===== config.mk =====
export PLATFORM = ihp-sg13g2
export DESIGN_NAME = rx_cfg_sched_flat
export DESIGN_NICKNAME = d
export VERILOG_FILES = /design/src/rtl/rx_cfg_sched_if.sv /design/src/rtl/rx_cfg_sched.sv /design/src/flat_wrapper.sv
export SDC_FILE = /design/constraint.sdc
export NUM_CORES = 1
export LEC_CHECK = 0
export ABC_AREA = 1
export BUFFER_PORTS_ARGS = -buffer_cell sg13g2_buf_4
export CAP_MARGIN = 30
export CORE_ASPECT_RATIO = 1.2
export CORE_MARGIN = 20
export CORE_UTILIZATION = 35
export CTS_BUF_LIST = sg13g2_buf_4 sg13g2_buf_8 sg13g2_buf_16
export DETAILED_ROUTE_END_ITERATION = 16
export HOLD_SLACK_MARGIN = 0.05
export PLACE_DENSITY = 0.68
export SYNTH_ARGS = -nofsm -noshare
export SYNTH_HDL_FRONTEND = slang
export SYNTH_SLANG_ARGS = --single-unit

===== constraint.sdc =====
create_clock -name cpu_clk -period 4.1 [get_ports cpu_clk]
set_input_delay 0.41 -clock cpu_clk [delete_from_list [all_inputs] [get_ports cpu_clk]]
set_output_delay 0.41 -clock cpu_clk [all_outputs]
set_load 0.02 [all_outputs]

===== src/rtl/rx_cfg_sched_if.sv =====
// Bundle between cpu-domain requesters and the configuration write scheduler.
// Requester side: req, req_wide, req_op, req_dh, req_dl, ecpu_busy.
// Receiver side:  ack, busy, tos_o, freeze_o, wr_o, op_o, freq_l_o.
// master = the requesters/receiver environment, slave = the scheduler.
interface rx_cfg_sched_if #(
  parameter int unsigned NREQ = 3,
  parameter int unsigned OP_W = 11
) ();
  logic [NREQ-1:0]      req;
  logic [NREQ-1:0]      req_wide;
  logic [NREQ*OP_W-1:0] req_op;
  logic [NREQ*16-1:0]   req_dh;
  logic [NREQ*32-1:0]   req_dl;
  logic                 ecpu_busy;
  logic [NREQ-1:0]      ack;
  logic                 busy;
  logic [31:0]          tos_o;
  logic                 freeze_o;
  logic                 wr_o;
  logic [OP_W-1:0]      op_o;
  logic                 freq_l_o;

  modport master (
    output req, req_wide, req_op, req_dh, req_dl, ecpu_busy,
    input  ack, busy, tos_o, freeze_o, wr_o, op_o, freq_l_o
  );

  modport slave (
    input  req, req_wide, req_op, req_dh, req_dl, ecpu_busy,
    output ack, busy, tos_o, freeze_o, wr_o, op_o, freq_l_o
  );
endinterface


===== src/rtl/rx_cfg_sched.sv =====
// Configuration write scheduler: round-robin grant among cpu-domain
// requesters, then freeze / wait / write / settle strobe sequence into the
// receiver, split into high and low halves for 48-bit values, then ack.
// Ports: cpu_clk, rst_n (async active-low), bus (rx_cfg_sched_if.slave).
// All bus outputs are registered, so each lags the state register by a cycle.
module rx_cfg_sched #(
  parameter int unsigned NREQ   = 3,
  parameter int unsigned OP_W   = 11,
  parameter int unsigned GAP    = 4,
  parameter int unsigned SETTLE = 6
) (
  input  logic         cpu_clk,
  input  logic         rst_n,
  rx_cfg_sched_if.slave bus
);

  localparam int unsigned IDX_W = $clog2(NREQ);
  localparam int unsigned CMAX  = (GAP > SETTLE) ? GAP : SETTLE;
  localparam int unsigned CNT_W = $clog2(CMAX + 1);

  typedef enum logic [2:0] {
    S_IDLE, S_FREEZE, S_GAP, S_WRITE, S_SETTLE, S_ACK
  } state_t;

  state_t            state_q, state_d;
  logic [CNT_W-1:0]  cnt_q, cnt_d;
  logic [IDX_W-1:0]  ptr_q, ptr_d;
  logic [IDX_W-1:0]  grant_q, grant_d;
  logic              phase_q, phase_d;
  logic [OP_W-1:0]   l_op_q, l_op_d;
  logic [15:0]       l_dh_q, l_dh_d;
  logic [31:0]       l_dl_q, l_dl_d;
  logic              l_wide_q, l_wide_d;

  logic [NREQ-1:0]   ack_q, ack_d;
  logic              busy_q, busy_d;
  logic [31:0]       tos_q, tos_d;
  logic              freeze_q, freeze_d;
  logic              wr_q, wr_d;
  logic [OP_W-1:0]   op_out_q, op_out_d;
  logic              freq_l_q, freq_l_d;

  logic              found_c;
  logic [IDX_W-1:0]  gidx_c;
  logic [OP_W-1:0]   gop_c;
  logic [15:0]       gdh_c;
  logic [31:0]       gdl_c;
  logic              gwide_c;

  // Round-robin search: first set req bit starting at ptr+1, wrapping.
  always_comb begin
    found_c = 1'b0;
    gidx_c  = '0;
    for (int unsigned k = 1; k <= NREQ; k++) begin
      if (!found_c && bus.req[IDX_W'((32'(ptr_q) + k) % NREQ)]) begin
        found_c = 1'b1;
        gidx_c  = IDX_W'((32'(ptr_q) + k) % NREQ);
      end
    end
  end

  // Payload mux for the winning requester.
  always_comb begin
    gop_c   = '0;
    gdh_c   = '0;
    gdl_c   = '0;
    gwide_c = 1'b0;
    for (int unsigned i = 0; i < NREQ; i++) begin
      if (gidx_c == IDX_W'(i)) begin
        gop_c   = bus.req_op[i*OP_W +: OP_W];
        gdh_c   = bus.req_dh[i*16 +: 16];
        gdl_c   = bus.req_dl[i*32 +: 32];
        gwide_c = bus.req_wide[i];
      end
    end
  end

  // State register and all registered outputs.
  always_ff @(posedge cpu_clk or negedge rst_n) begin
    if (!rst_n) begin
      state_q  <= S_IDLE;
      cnt_q    <= '0;
      ptr_q    <= IDX_W'(NREQ - 1);
      grant_q  <= '0;
      phase_q  <= 1'b0;
      l_op_q   <= '0;
      l_dh_q   <= '0;
      l_dl_q   <= '0;
      l_wide_q <= 1'b0;
      ack_q    <= '0;
      busy_q   <= 1'b0;
      tos_q    <= '0;
      freeze_q <= 1'b0;
      wr_q     <= 1'b0;
      op_out_q <= '0;
      freq_l_q <= 1'b0;
    end else begin
      state_q  <= state_d;
      cnt_q    <= cnt_d;
      ptr_q    <= ptr_d;
      grant_q  <= grant_d;
      phase_q  <= phase_d;
      l_op_q   <= l_op_d;
      l_dh_q   <= l_dh_d;
      l_dl_q   <= l_dl_d;
      l_wide_q <= l_wide_d;
      ack_q    <= ack_d;
      busy_q   <= busy_d;
      tos_q    <= tos_d;
      freeze_q <= freeze_d;
      wr_q     <= wr_d;
      op_out_q <= op_out_d;
      freq_l_q <= freq_l_d;
    end
  end

  // Next-state and next-output logic.
  always_comb begin
    state_d  = state_q;
    cnt_d    = cnt_q;
    ptr_d    = ptr_q;
    grant_d  = grant_q;
    phase_d  = phase_q;
    l_op_d   = l_op_q;
    l_dh_d   = l_dh_q;
    l_dl_d   = l_dl_q;
    l_wide_d = l_wide_q;
    ack_d    = '0;
    busy_d   = (state_q != S_IDLE);
    tos_d    = tos_q;
    freeze_d = 1'b0;
    wr_d     = 1'b0;
    op_out_d = '0;
    freq_l_d = 1'b0;

    case (state_q)
      S_IDLE: begin
        if (!bus.ecpu_busy && found_c) begin
          grant_d  = gidx_c;
          l_op_d   = gop_c;
          l_dh_d   = gdh_c;
          l_dl_d   = gdl_c;
          l_wide_d = gwide_c;
          // Narrow writes skip straight to the low (only) half.
          phase_d  = !gwide_c;
          state_d  = S_FREEZE;
        end
      end
      S_FREEZE: begin
        freeze_d = 1'b1;
        tos_d    = phase_q ? l_dl_q : {16'h0000, l_dh_q};
        cnt_d    = CNT_W'(GAP - 1);
        state_d  = S_GAP;
      end
      S_GAP: begin
        if (cnt_q == '0) state_d = S_WRITE;
        else             cnt_d   = cnt_q - CNT_W'(1);
      end
      S_WRITE: begin
        wr_d     = 1'b1;
        op_out_d = l_op_q;
        freq_l_d = l_wide_q & phase_q;
        cnt_d    = CNT_W'(SETTLE - 1);
        state_d  = S_SETTLE;
      end
      S_SETTLE: begin
        if (cnt_q != '0) begin
          cnt_d = cnt_q - CNT_W'(1);
        end else if (!phase_q) begin
          phase_d = 1'b1;
          state_d = S_FREEZE;
        end else begin
          state_d = S_ACK;
        end
      end
      S_ACK: begin
        for (int unsigned i = 0; i < NREQ; i++) begin
          ack_d[i] = (grant_q == IDX_W'(i));
        end
        ptr_d   = grant_q;
        state_d = S_IDLE;
      end
      default: state_d = S_IDLE;
    endcase
  end

  assign bus.ack      = ack_q;
  assign bus.busy     = busy_q;
  assign bus.tos_o    = tos_q;
  assign bus.freeze_o = freeze_q;
  assign bus.wr_o     = wr_q;
  assign bus.op_o     = op_out_q;
  assign bus.freq_l_o = freq_l_q;

endmodule


===== src/flat_wrapper.sv =====
// flat-port wrapper written by rule: the top's interface ports become plain ports
module rx_cfg_sched_flat 
#(
  parameter int unsigned NREQ   = 3,
  parameter int unsigned OP_W   = 11,
  parameter int unsigned GAP    = 4,
  parameter int unsigned SETTLE = 6
)
  (cpu_clk, rst_n, bus_req, bus_req_wide, bus_req_op, bus_req_dh, bus_req_dl, bus_ecpu_busy, bus_ack, bus_busy, bus_tos_o, bus_freeze_o, bus_wr_o, bus_op_o, bus_freq_l_o);
  rx_cfg_sched_if #(.NREQ(NREQ), .OP_W(OP_W)) bus_i ();
  input  logic cpu_clk;
  input  logic rst_n;
  input wire logic [$bits(bus_i.req)-1:0] bus_req;
  input wire logic [$bits(bus_i.req_wide)-1:0] bus_req_wide;
  input wire logic [$bits(bus_i.req_op)-1:0] bus_req_op;
  input wire logic [$bits(bus_i.req_dh)-1:0] bus_req_dh;
  input wire logic [$bits(bus_i.req_dl)-1:0] bus_req_dl;
  input wire logic [$bits(bus_i.ecpu_busy)-1:0] bus_ecpu_busy;
  output wire logic [$bits(bus_i.ack)-1:0] bus_ack;
  output wire logic [$bits(bus_i.busy)-1:0] bus_busy;
  output wire logic [$bits(bus_i.tos_o)-1:0] bus_tos_o;
  output wire logic [$bits(bus_i.freeze_o)-1:0] bus_freeze_o;
  output wire logic [$bits(bus_i.wr_o)-1:0] bus_wr_o;
  output wire logic [$bits(bus_i.op_o)-1:0] bus_op_o;
  output wire logic [$bits(bus_i.freq_l_o)-1:0] bus_freq_l_o;
  assign bus_i.req = bus_req;
  assign bus_i.req_wide = bus_req_wide;
  assign bus_i.req_op = bus_req_op;
  assign bus_i.req_dh = bus_req_dh;
  assign bus_i.req_dl = bus_req_dl;
  assign bus_i.ecpu_busy = bus_ecpu_busy;
  assign bus_ack = bus_i.ack;
  assign bus_busy = bus_i.busy;
  assign bus_tos_o = bus_i.tos_o;
  assign bus_freeze_o = bus_i.freeze_o;
  assign bus_wr_o = bus_i.wr_o;
  assign bus_op_o = bus_i.op_o;
  assign bus_freq_l_o = bus_i.freq_l_o;
  rx_cfg_sched #(.NREQ(NREQ), .OP_W(OP_W), .GAP(GAP), .SETTLE(SETTLE)) u_core (.cpu_clk(cpu_clk), .rst_n(rst_n), .bus(bus_i));
endmodule

==> results.yml, run 1 <==
outcome:
  status: "finished, violations left"
  failed_checks: "max-fanout violations"
critical_path:
  crit_chain: "buf_1, xnor2_1, nor2_1, nor2_2, inv_2, nand3_1, nand2_1, nor2_2, buf_1, buf_1, buf_1, nand2_1, nor2b_1, nor2_1"
  crit_path_top_delay_cell: "buf_1"
  crit_path_frequent_cell: "buf_1"
  required_ns: 4.33
  crit_family: "simple AND/OR/NAND/NOR gates"
  r2r_slack_ns: 1.85
  critPathCapture: "u_core.l_dh_q[8]$_DFFE_PN0P_"
  arrival_ns: 2.49
  start_kind: "flop"
  reg2reg_depth: 14
  worstSetupEndpointType: "flop"
  r2r-start: "u_core.ptr_q[1]$_DFFE_PN1P_"
  crit_type: "reg2reg"
  cp_num_cells: 14
  worstReg2RegEnd: "u_core.l_dh_q[8]$_DFFE_PN0P_"
  crit_buf_inv: 5
  worstSetupStartpoint: "u_core.ptr_q[1]$_DFFE_PN1P_"
  max_stage_delay_ns: 0.26
  critPathMaxFanout: 8
yosys:
  yosysUniqueCellTypes: 27
  syn_area_sq_um: 11940
  yosysSeqAreaShare_pct: 49.67
  synth_nets: 1016
  netlist_instances: 830
  synth_seq_cells: 121
  syn_area_per_cell_sq_um: 14.38
  ys_warn_count: 1
floorplan:
  core_area_sq_um: 33020
  num_rows: 52
  die_w_microns: 208.6
  die_h_microns: 242.3
  tap_cells: 0
  die_area_sq_um: 50540
  initial_core_util_pct: 36.14
  ios: 236
final_layout:
  regArea_sq_um: 5928
  drive_gt1_share_pct: 27.62
  nNetsFinal: 1336
  num-fill-cells: 1971
  areaGrowthSynthToFinish_pct: 41.09
  final-instance-count-excl-fill: 1155
  final_common_cell: "buf_4"
  multi_input_area_sq_um: 5108
  diodes: 0
  final_cell_mix: "235 x buf_4, 226 x nand2_1, 126 x nor2_1"
cts:
  cts_tree: "done"
  cts_resized: 0
  cts_buffers: 49
  cts.hold.buffers_added: 0
  insertion_delay_ns: 0.36
  cts_setup_buffers: 0
  path_clk_slew_ns: 0.02
  cts_max_path_buffers: 3
  cts_sinks: 121
  cts_max_level: 5
  cts-root-buf: "buf_8"
worst_hold_path:
  hold_path.class: "in2reg"
power:
  power_frac_seq_pct: 39.9
  leakage_nw: 1133
  power_density_nw_per_um2: 376.5
  max-vdd-ir-drop_mv: 17.70
  comb_power_share_pct: 34.6
  power_frac_clock_pct: 25.6
  p_int_mw: 4.452
  switchingPower_mw: 1.887
  sw_frac_of_total_pct: 29.77
  power.total_mw: 6.340
place:
  port-buffer-count: 235
  place.gp.congestion: 0.5876
  hpwl_microns: 24460
  dp_cells: 1099
route:
  drtIter0Drc: 298
  drt_wl_total_microns: 29780
  via_per_inst: 5.270
  antenna_left: 0
  dr_total_vias: 6087
  wire_per_inst_microns: 25.79
  first_pass_iters: 4
  drc: 0
timing:
  min_period_ns: 2.251
  max_slew_margin_pct: 83.38
  fin_skew_ns: 0.004082
  rsz0062_at_grt: "false"
  min_period_over_period_pct: 54.91
  setup_viol: 0
  report.final.slew_viol_count: 0
  hold_viol_final: 0
  fanout_violations: 1
  worst_pin_slew_ns: 0.4166
  setup_tns_ns: 0
  max_freq_mhz: 444.2
run:
  cap_violations: 0
grt:
  antenna_found_initial: 0
  grt_use_total_pct: 8.024
  grt_pass1_vias: 6663
  grt_max_degree: 17
  grt_overflow: 0
  grt_pass1_wl_microns: 45590
-- worst min-delay path by stage --
stage | slack [ns] | startpoint | endpoint | depth (start not counted)
global placement | 0.26 | u_core.l_op_q[7]$_DFFE_PN0P_ | u_core.bus.op_o[7]$_DFF_PN0_ | 1
CTS | 0.20 | bus_req_op[0] | u_core.l_op_q[0]$_DFFE_PN0P_ | 3
detailed placement | 0.26 | u_core.l_op_q[7]$_DFFE_PN0P_ | u_core.bus.op_o[7]$_DFF_PN0_ | 1
finish | 0.22 | bus_req_op[0] | u_core.l_op_q[0]$_DFFE_PN0P_ | 3
floorplan | 0.25 | u_core.grant_q[1]$_DFFE_PN0P_ | u_core.bus.ack[1]$_DFF_PN0_ | 1
global route | 0.19 | bus_req_dh[15] | u_core.l_dh_q[15]$_DFFE_PN0P_ | 3
-- state kept, by name (all words and copies together) (netlist names), 2 cells and up --
name and count:
u_core.bus.tos_o 32, u_core.l_dl_q 32, u_core.l_dh_q 16, u_core.bus.op_o 11, u_core.l_op_q 11, u_core.bus.ack 3
u_core.cnt_q 3, u_core.state_q 3, u_core.grant_q 2, u_core.ptr_q 2
-- stage by stage --
stage,instance area [sq um],worst slack (ns),util [%],hold slack (ns)
after detailed placement,15300,1.772,46.32,0.2638
after global routing,16840,1.553,50.99,0.1916
after floorplan,11940,2.678,-,0.2549
after CTS,16840,1.781,50.99,0.1975
after global placement,15300,1.837,46.32,0.2637
final,16840,1.849,50.99,0.2222
-- final cells by class --
type / instances / share of cell area [%]
clock buffer: 49 / 8.932
clock inverter: 7 / 0.2263
multi-input combinational: 616 / 30.33
inverter: 43 / 1.433
timing repair buffer: 319 / 23.88
sequential: 121 / 35.20
-- Yosys cell counts --
cell	number	area share, %
nand2_1	226	14
nor2_1	126	7.7
dfrbpq_1	121	50
nor2b_1	74	5.6
nand3_1	59	4.5
a21oi_1	43	3.3
inv_1	41	1.9
o21ai_1	31	2.4
buf_2	20	1.5
nand2_2	17	1.6
buf_1	14	0.85
a21oi_2	11	1.3
buf_8	9	1.8
nor3_1	7	0.53
nand2b_1	6	0.46
buf_4	5	0.61
nor2_2	5	0.46
mux2_1	4	0.61
and3_1	2	0.21
buf_16	2	0.76
a21o_1	1	0.11
inv_2	1	0.061
inv_4	1	0.091
nand3b_1	1	0.11
nor4_1	1	0.091
or2_1	1	0.076
xnor2_1	1	0.12
-- routing by layer --
metal	vias up	global-route usage, %	routed length [microns]
Metal2	2653	19.90	16070
Metal4	0	0.3052	803
Metal3	83	12.62	12910
Metal1	3351	-	-
Metal5	-	0	0
-- cell families after synthesis --
| kind of cell | count (synthesis) | synth area share [%] |
|---|---|---|
| AND/OR/NAND/NOR | 525 | 35.00 |
| flip-flops | 121 | 49.67 |
| buffers and inverters | 93 | 7.540 |
| AO/OA/AOI/OAI | 86 | 7.069 |
| multiplexers | 4 | 0.6081 |
| XOR/XNOR | 1 | 0.1216 |
-- power by group through the flow --
stage | logic (mW) | clock network (mW) | registers [mW]
6_report | 2.19 | 1.62 | 2.53
5_1_grt | 2.48 | 1.70 | 2.57
4_1_cts | 2.23 | 1.64 | 2.53
3_5_place_dp | 2.22 | 0 | 2.54
3_3_place_gp | 2.19 | 0 | 2.54
2_1_floorplan | 1.61 | 0 | 2.59
-- tightest hold or removal path: stages --
cell     delay [ns]
buf_4          0.06
nand2_2        0.03
a21oi_2        0.05
Note: power is estimated with default switching activity, not from simulation.
==> run 2: changes to the inputs <==
- PLACE_DENSITY: 0.68 -> 0.71
- clock period: 4.1 -> 1.87 ns (I/O delays scaled with it)
==> results.yml, run 2 (synthesis gave the netlist of run 1 again) <==
power:
  power_density_nw_per_um2: 812.2
  leakage_nw: 1106
  max-vdd-ir-drop_mv: 12.09
  power.total_mw: 14.26
place:
  post_dp_cell_area_sq_um: 15540
  place.gp.congestion: 0.5865
  hpwl_microns: 25050
  port-buffer-count: 235
cts:
  cts_buffers: 49
  cts-root-buf: "buf_8"
  cts_sinks: 121
  insertion_delay_ns: 0.36
  cts_tree: "done"
  cts_max_level: 5
  cts_max_path_buffers: 3
  path_clk_slew_ns: 0.03
route:
  drc: 0
  wl_metal2_microns: 17210
  wl_metal4_microns: 845
  drt_wl_total_microns: 31050
  antenna_left: 0
  via_per_inst: 5.302
  drtIter0Drc: 337
  wire_per_inst_microns: 25.74
  wl_metal3_microns: 12990
  dr_total_vias: 6394
  first_pass_iters: 4
grt:
  grt_use_total_pct: 8.288
  grt_pass1_wl_microns: 47020
  antenna_found_initial: 0
  grt_max_degree: 17
  grt_overflow: 0
  grt_pass1_vias: 6777
critical_path:
  arrival_ns: 1.93
  r2r-start: "u_core.ptr_q[1]$_DFFE_PN1P_"
  critPathCapture: "u_core.l_dh_q[0]$_DFFE_PN0P_"
  r2r_slack_ns: 0.18
  crit_type: "reg2reg"
  worstReg2RegEnd: "u_core.l_dh_q[0]$_DFFE_PN0P_"
  worstSetupStartpoint: "u_core.ptr_q[1]$_DFFE_PN1P_"
  reg2reg_depth: 12
  critPathMaxFanout: 8
  required_ns: 2.11
  start_kind: "flop"
  worstSetupEndpointType: "flop"
final_layout:
  fin_area_sq_um: 17560
  diodes: 0
  num-fill-cells: 1915
  regArea_sq_um: 5928
  final_cell_mix: "235 x buf_4, 226 x nand2_1, 125 x nor2_1"
  utilization_pct: 53.18
  final_common_cell: "buf_4"
  areaGrowthSynthToFinish_pct: 47.13
  drive_gt1_share_pct: 28.52
  nNetsFinal: 1387
  multi_input_area_sq_um: 5111
floorplan:
  tap_cells: 0
  die_h_microns: 242.3
  die_area_sq_um: 50540
  core_area_sq_um: 33020
  ios: 236
  die_w_microns: 208.6
  num_rows: 52
  initial_core_util_pct: 36.14
worst_hold_path:
  hold_path.class: "in2reg"
  holdPathStages: 4
timing:
  max_freq_mhz: 590.1
  max_slew_margin_pct: 85.85
  rsz0062_at_grt: "false"
  min_period_over_period_pct: 90.63
  setup_tns_ns: 0
  fin_skew_ns: 0.009404
  min_period_ns: 1.695
  report.final.slew_viol_count: 0
  fanout_violations: 1
  hold_viol_final: 0
  worst_pin_slew_ns: 0.3548
  setup_viol: 0
outcome:
  failed_checks: "max-fanout violations"
  status: "finished, violations left"
run:
  cap_violations: 0
-- run 2: worst min path at each step --
stage | end | startpoint
2_1_floorplan | u_core.bus.ack[1]$_DFF_PN0_ | u_core.grant_q[1]$_DFFE_PN0P_
3_5_place_dp | u_core.bus.op_o[0]$_DFF_PN0_ | u_core.l_op_q[0]$_DFFE_PN0P_
4_1_cts | u_core.l_dl_q[29]$_DFFE_PN0P_ | bus_req_dl[29]
6_report | u_core.phase_q$_DFFE_PN0P_ | bus_req_wide[2]
5_1_grt | u_core.l_op_q[7]$_DFFE_PN0P_ | bus_req_op[7]
3_3_place_gp | u_core.bus.op_o[7]$_DFF_PN0_ | u_core.l_op_q[7]$_DFFE_PN0P_
-- run 2: area by class of cell --
cell class,count,area share [%]
clock buffers,49,8.566
clock inverters,7,0.2170
inverters,43,1.374
multi-input cells,616,29.11
flip-flops and latches,121,33.76
repair buffers,370,26.98
-- run 2: timing repair --
action / 4_1_cts / 5_1_grt
endpoints found under the hold margin: 25 / 2
gates resized for setup: 0 / 9
hold buffers: 25 / 2
setup endpoints to repair: 0 / 31
setup buffers: 0 / 3
-- run 2: layer usage --
layer / GRT usage, % / vias up / share of wire (%)
Metal1: - / 3461 / -
Metal4: 0.2877 / 0 / 2.7
Metal3: 12.32 / 82 / 42
Metal5: 0 / - / 0
Metal2: 21.48 / 2851 / 55
-- run 2: per-stage QoR --
| step | hold slack (ns) | cells | setup WS, ns |
|---|---|---|---|
| 6_report | 0.06276 | 1206 | 0.1753 |
| 5_1_grt | 0.05250 | 1206 | 0.01092 |
| 4_1_cts | 0.05133 | 1201 | 0.06367 |
| 3_5_place_dp | 0.2671 | 1120 | 0.08955 |
| 3_3_place_gp | 0.2663 | 1120 | 0.2111 |
| 2_1_floorplan | 0.2549 | 830 | 0.5480 |
-- run 2: worst max-delay path, stage by stage, from the launching register on --
cell      delay [ns]
dfrbpq_1        0.25
xnor2_1         0.23
nor2_1          0.10
nor2_2          0.13
inv_2           0.05
nand3_1         0.04
nand2_1         0.11
nor2_2          0.12
buf_2           0.15
buf_1           0.18
nand2_2         0.06
nor2b_1         0.08
nor2_1          0.06
-- run 2: report_power, final --
| part | switching, mW | internal, mW | total (mW) |
|---|---|---|---|
| registers | 0.425 | 5.15 | 5.57 |
| logic | 2.83 | 2.33 | 5.17 |
| clock network | 0.983 | 2.54 | 3.52 |
==> run 3: changes to the inputs <==
- CORE_UTILIZATION: 35 -> 30
- MAX_ROUTING_LAYER: not set -> Metal4
- PLACE_DENSITY: 0.71 -> 0.63
==> results.yml, run 3 (synthesis gave the netlist of run 1 again) <==
timing:
  report.final.slew_viol_count: 0
  fanout_violations: 1
  hold_viol_final: 0
  worst_pin_slew_ns: 0.2686
  setup_tns_ns: 0
  setup_viol: 0
  fin_skew_ns: 0.01179
  max_freq_mhz: 593.6
  rsz0062_at_grt: "false"
  min_period_over_period_pct: 90.09
  max_slew_margin_pct: 89.29
  min_period_ns: 1.685
worst_hold_path:
  holdPathStages: 4
  hp-start: "bus_req_dl[11]"
  hold_path.class: "in2reg"
  min_to: "u_core.l_dl_q[11]$_DFFE_PN0P_"
floorplan:
  die_h_microns: 258.5
  core_area_sq_um: 39200
  ios: 236
  initial_core_util_pct: 30.45
  die_w_microns: 222.1
  tap_cells: 0
  die_area_sq_um: 57410
  num_rows: 57
power:
  sw_frac_of_total_pct: 29.73
  power_density_nw_per_um2: 803.3
  max-vdd-ir-drop_mv: 25.79
  p_int_mw: 10.05
  power_frac_seq_pct: 38.8
  switchingPower_mw: 4.253
  power.total_mw: 14.31
  comb_power_share_pct: 36.4
  leakage_nw: 1484
  power_frac_clock_pct: 24.8
route:
  highest_layer: "Metal4"
  via_per_inst: 5.181
  drt_wl_total_microns: 31900
  first_pass_iters: 4
  drtIter0Drc: 287
  dr_total_vias: 6316
  wl_metal4_microns: 482
  antenna_left: 0
  drc: 0
  wl_metal3_microns: 13250
  wl_metal2_microns: 18170
  wire_per_inst_microns: 26.16
critical_path:
  reg2reg_depth: 13
  r2r_slack_ns: 0.19
  r2r-start: "u_core.ptr_q[1]$_DFFE_PN1P_"
  required_ns: 2.11
  critPathMaxFanout: 8
  start_kind: "flop"
  worstSetupEndpointType: "flop"
  arrival_ns: 1.93
  crit_type: "reg2reg"
  worstReg2RegEnd: "u_core.l_dl_q[23]$_DFFE_PN0P_"
cts:
  cts_sinks: 121
  cts-root-buf: "buf_8"
  path_clk_slew_ns: 0.02
  cts_setup_buffers: 0
  cts_buffers: 49
  cts_max_level: 5
  insertion_delay_ns: 0.37
  cts_tree: "done"
  cts_max_path_buffers: 3
final_layout:
  areaGrowthSynthToFinish_pct: 49.23
  drive_gt1_share_pct: 28.14
  regArea_sq_um: 5928
  diodes: 0
  multi_input_area_sq_um: 5111
  num-fill-cells: 2375
  nNetsFinal: 1400
  final_cell_mix: "238 x buf_4, 225 x nand2_1, 126 x nor2_1"
  final_common_cell: "buf_4"
grt:
  grt_pass1_wl_microns: 48060
  antenna_found_initial: 0
  grt_max_degree: 17
  grt_pass1_vias: 6904
  grt_use_total_pct: 10.47
  grt_overflow: 0
place:
  place.gp.congestion: 0.7251
  hpwl_microns: 25890
  port-buffer-count: 235
outcome:
  failed_checks: "max-fanout violations"
  status: "finished, violations left"
run:
  cap_violations: 0
[run 3: cell count changes in the layout (fill, tap and decap cells not counted)]
cell,previous run,this run
dlygate4sd3_1,27,41
buf_2,20,15
buf_4,235,238
buf_8,37,38
nand2_1,226,225
nand2_2,17,18
nor2_1,125,126
nor2_2,6,5
[run 3: worst max-delay path by stage]
stage                                          to  slack (ns)                        start  cells after the start
finish              u_core.l_dl_q[23]$_DFFE_PN0P_        0.19  u_core.ptr_q[1]$_DFFE_PN1P_                     13
global route         u_core.l_dh_q[1]$_DFFE_PN0P_        0.01  u_core.ptr_q[0]$_DFFE_PN0P_                     14
global placement    u_core.l_dl_q[22]$_DFFE_PN0P_        0.20  u_core.ptr_q[1]$_DFFE_PN1P_                     13
floorplan           u_core.l_dh_q[15]$_DFFE_PN0P_        0.55  u_core.ptr_q[1]$_DFFE_PN1P_                     14
detailed placement  u_core.l_dl_q[20]$_DFFE_PN0P_        0.16  u_core.ptr_q[1]$_DFFE_PN1P_                     15
CTS                 u_core.l_dl_q[23]$_DFFE_PN0P_        0.14  u_core.ptr_q[1]$_DFFE_PN1P_                     13
[run 3: what timing repair did]
item	in CTS	in global routing
hold endpoints to repair	35	6
gates resized for setup	0	5
endpoints found under the setup margin	0	20
hold buffers	35	6
[run 3: layer usage]
layer,up-vias,GRT usage [%]
Metal1,3483,-
Metal2,2768,19.89
Metal4,0,0
Metal5,-,-
Metal3,65,11.28
[run 3: layout make-up]
| type | instances | area share, % |
|---|---|---|
| sequential | 121 | 33.28 |
| multi-input combinational | 616 | 28.70 |
| timing repair buffer | 383 | 28.01 |
| clock buffer | 49 | 8.445 |
| inverter | 43 | 1.355 |
| clock inverter | 7 | 0.2139 |
[run 3: worst max-delay path: stages, from the launching register on]
cell and delay, ns:
dfrbpq_1 0.23, xnor2_1 0.22, nor2_1 0.09, nor2_2 0.12
inv_2 0.05, nand3_1 0.04, nand2_1 0.10, buf_2 0.15
buf_2 0.15, buf_2 0.13, nand2_1 0.04, nand2_1 0.05
nor2b_1 0.11, a21oi_2 0.07
[run 3: power by group through the flow]
stage | clock network [mW] | logic [mW] | registers (mW)
2_1_floorplan | 0 | 3.52 | 5.68
3_3_place_gp | 0 | 5.15 | 5.58
3_5_place_dp | 0 | 5.18 | 5.60
4_1_cts | 3.60 | 5.26 | 5.58
5_1_grt | 3.74 | 5.86 | 5.67
6_report | 3.55 | 5.21 | 5.56
[run 3: stage by stage]
stage	instance area, sq um	worst slack (ns)	cells	util [%]	hold WS, ns
floorplan	11940	0.5480	830	-	0.2549
global placement	15590	0.2041	1122	39.77	0.2611
detailed placement	15590	0.1573	1122	39.77	0.2634
CTS	17700	0.1394	1213	45.16	0.05042
global route	17810	0.01273	1219	45.44	0.05181
finish	17810	0.1853	1219	45.44	0.07533
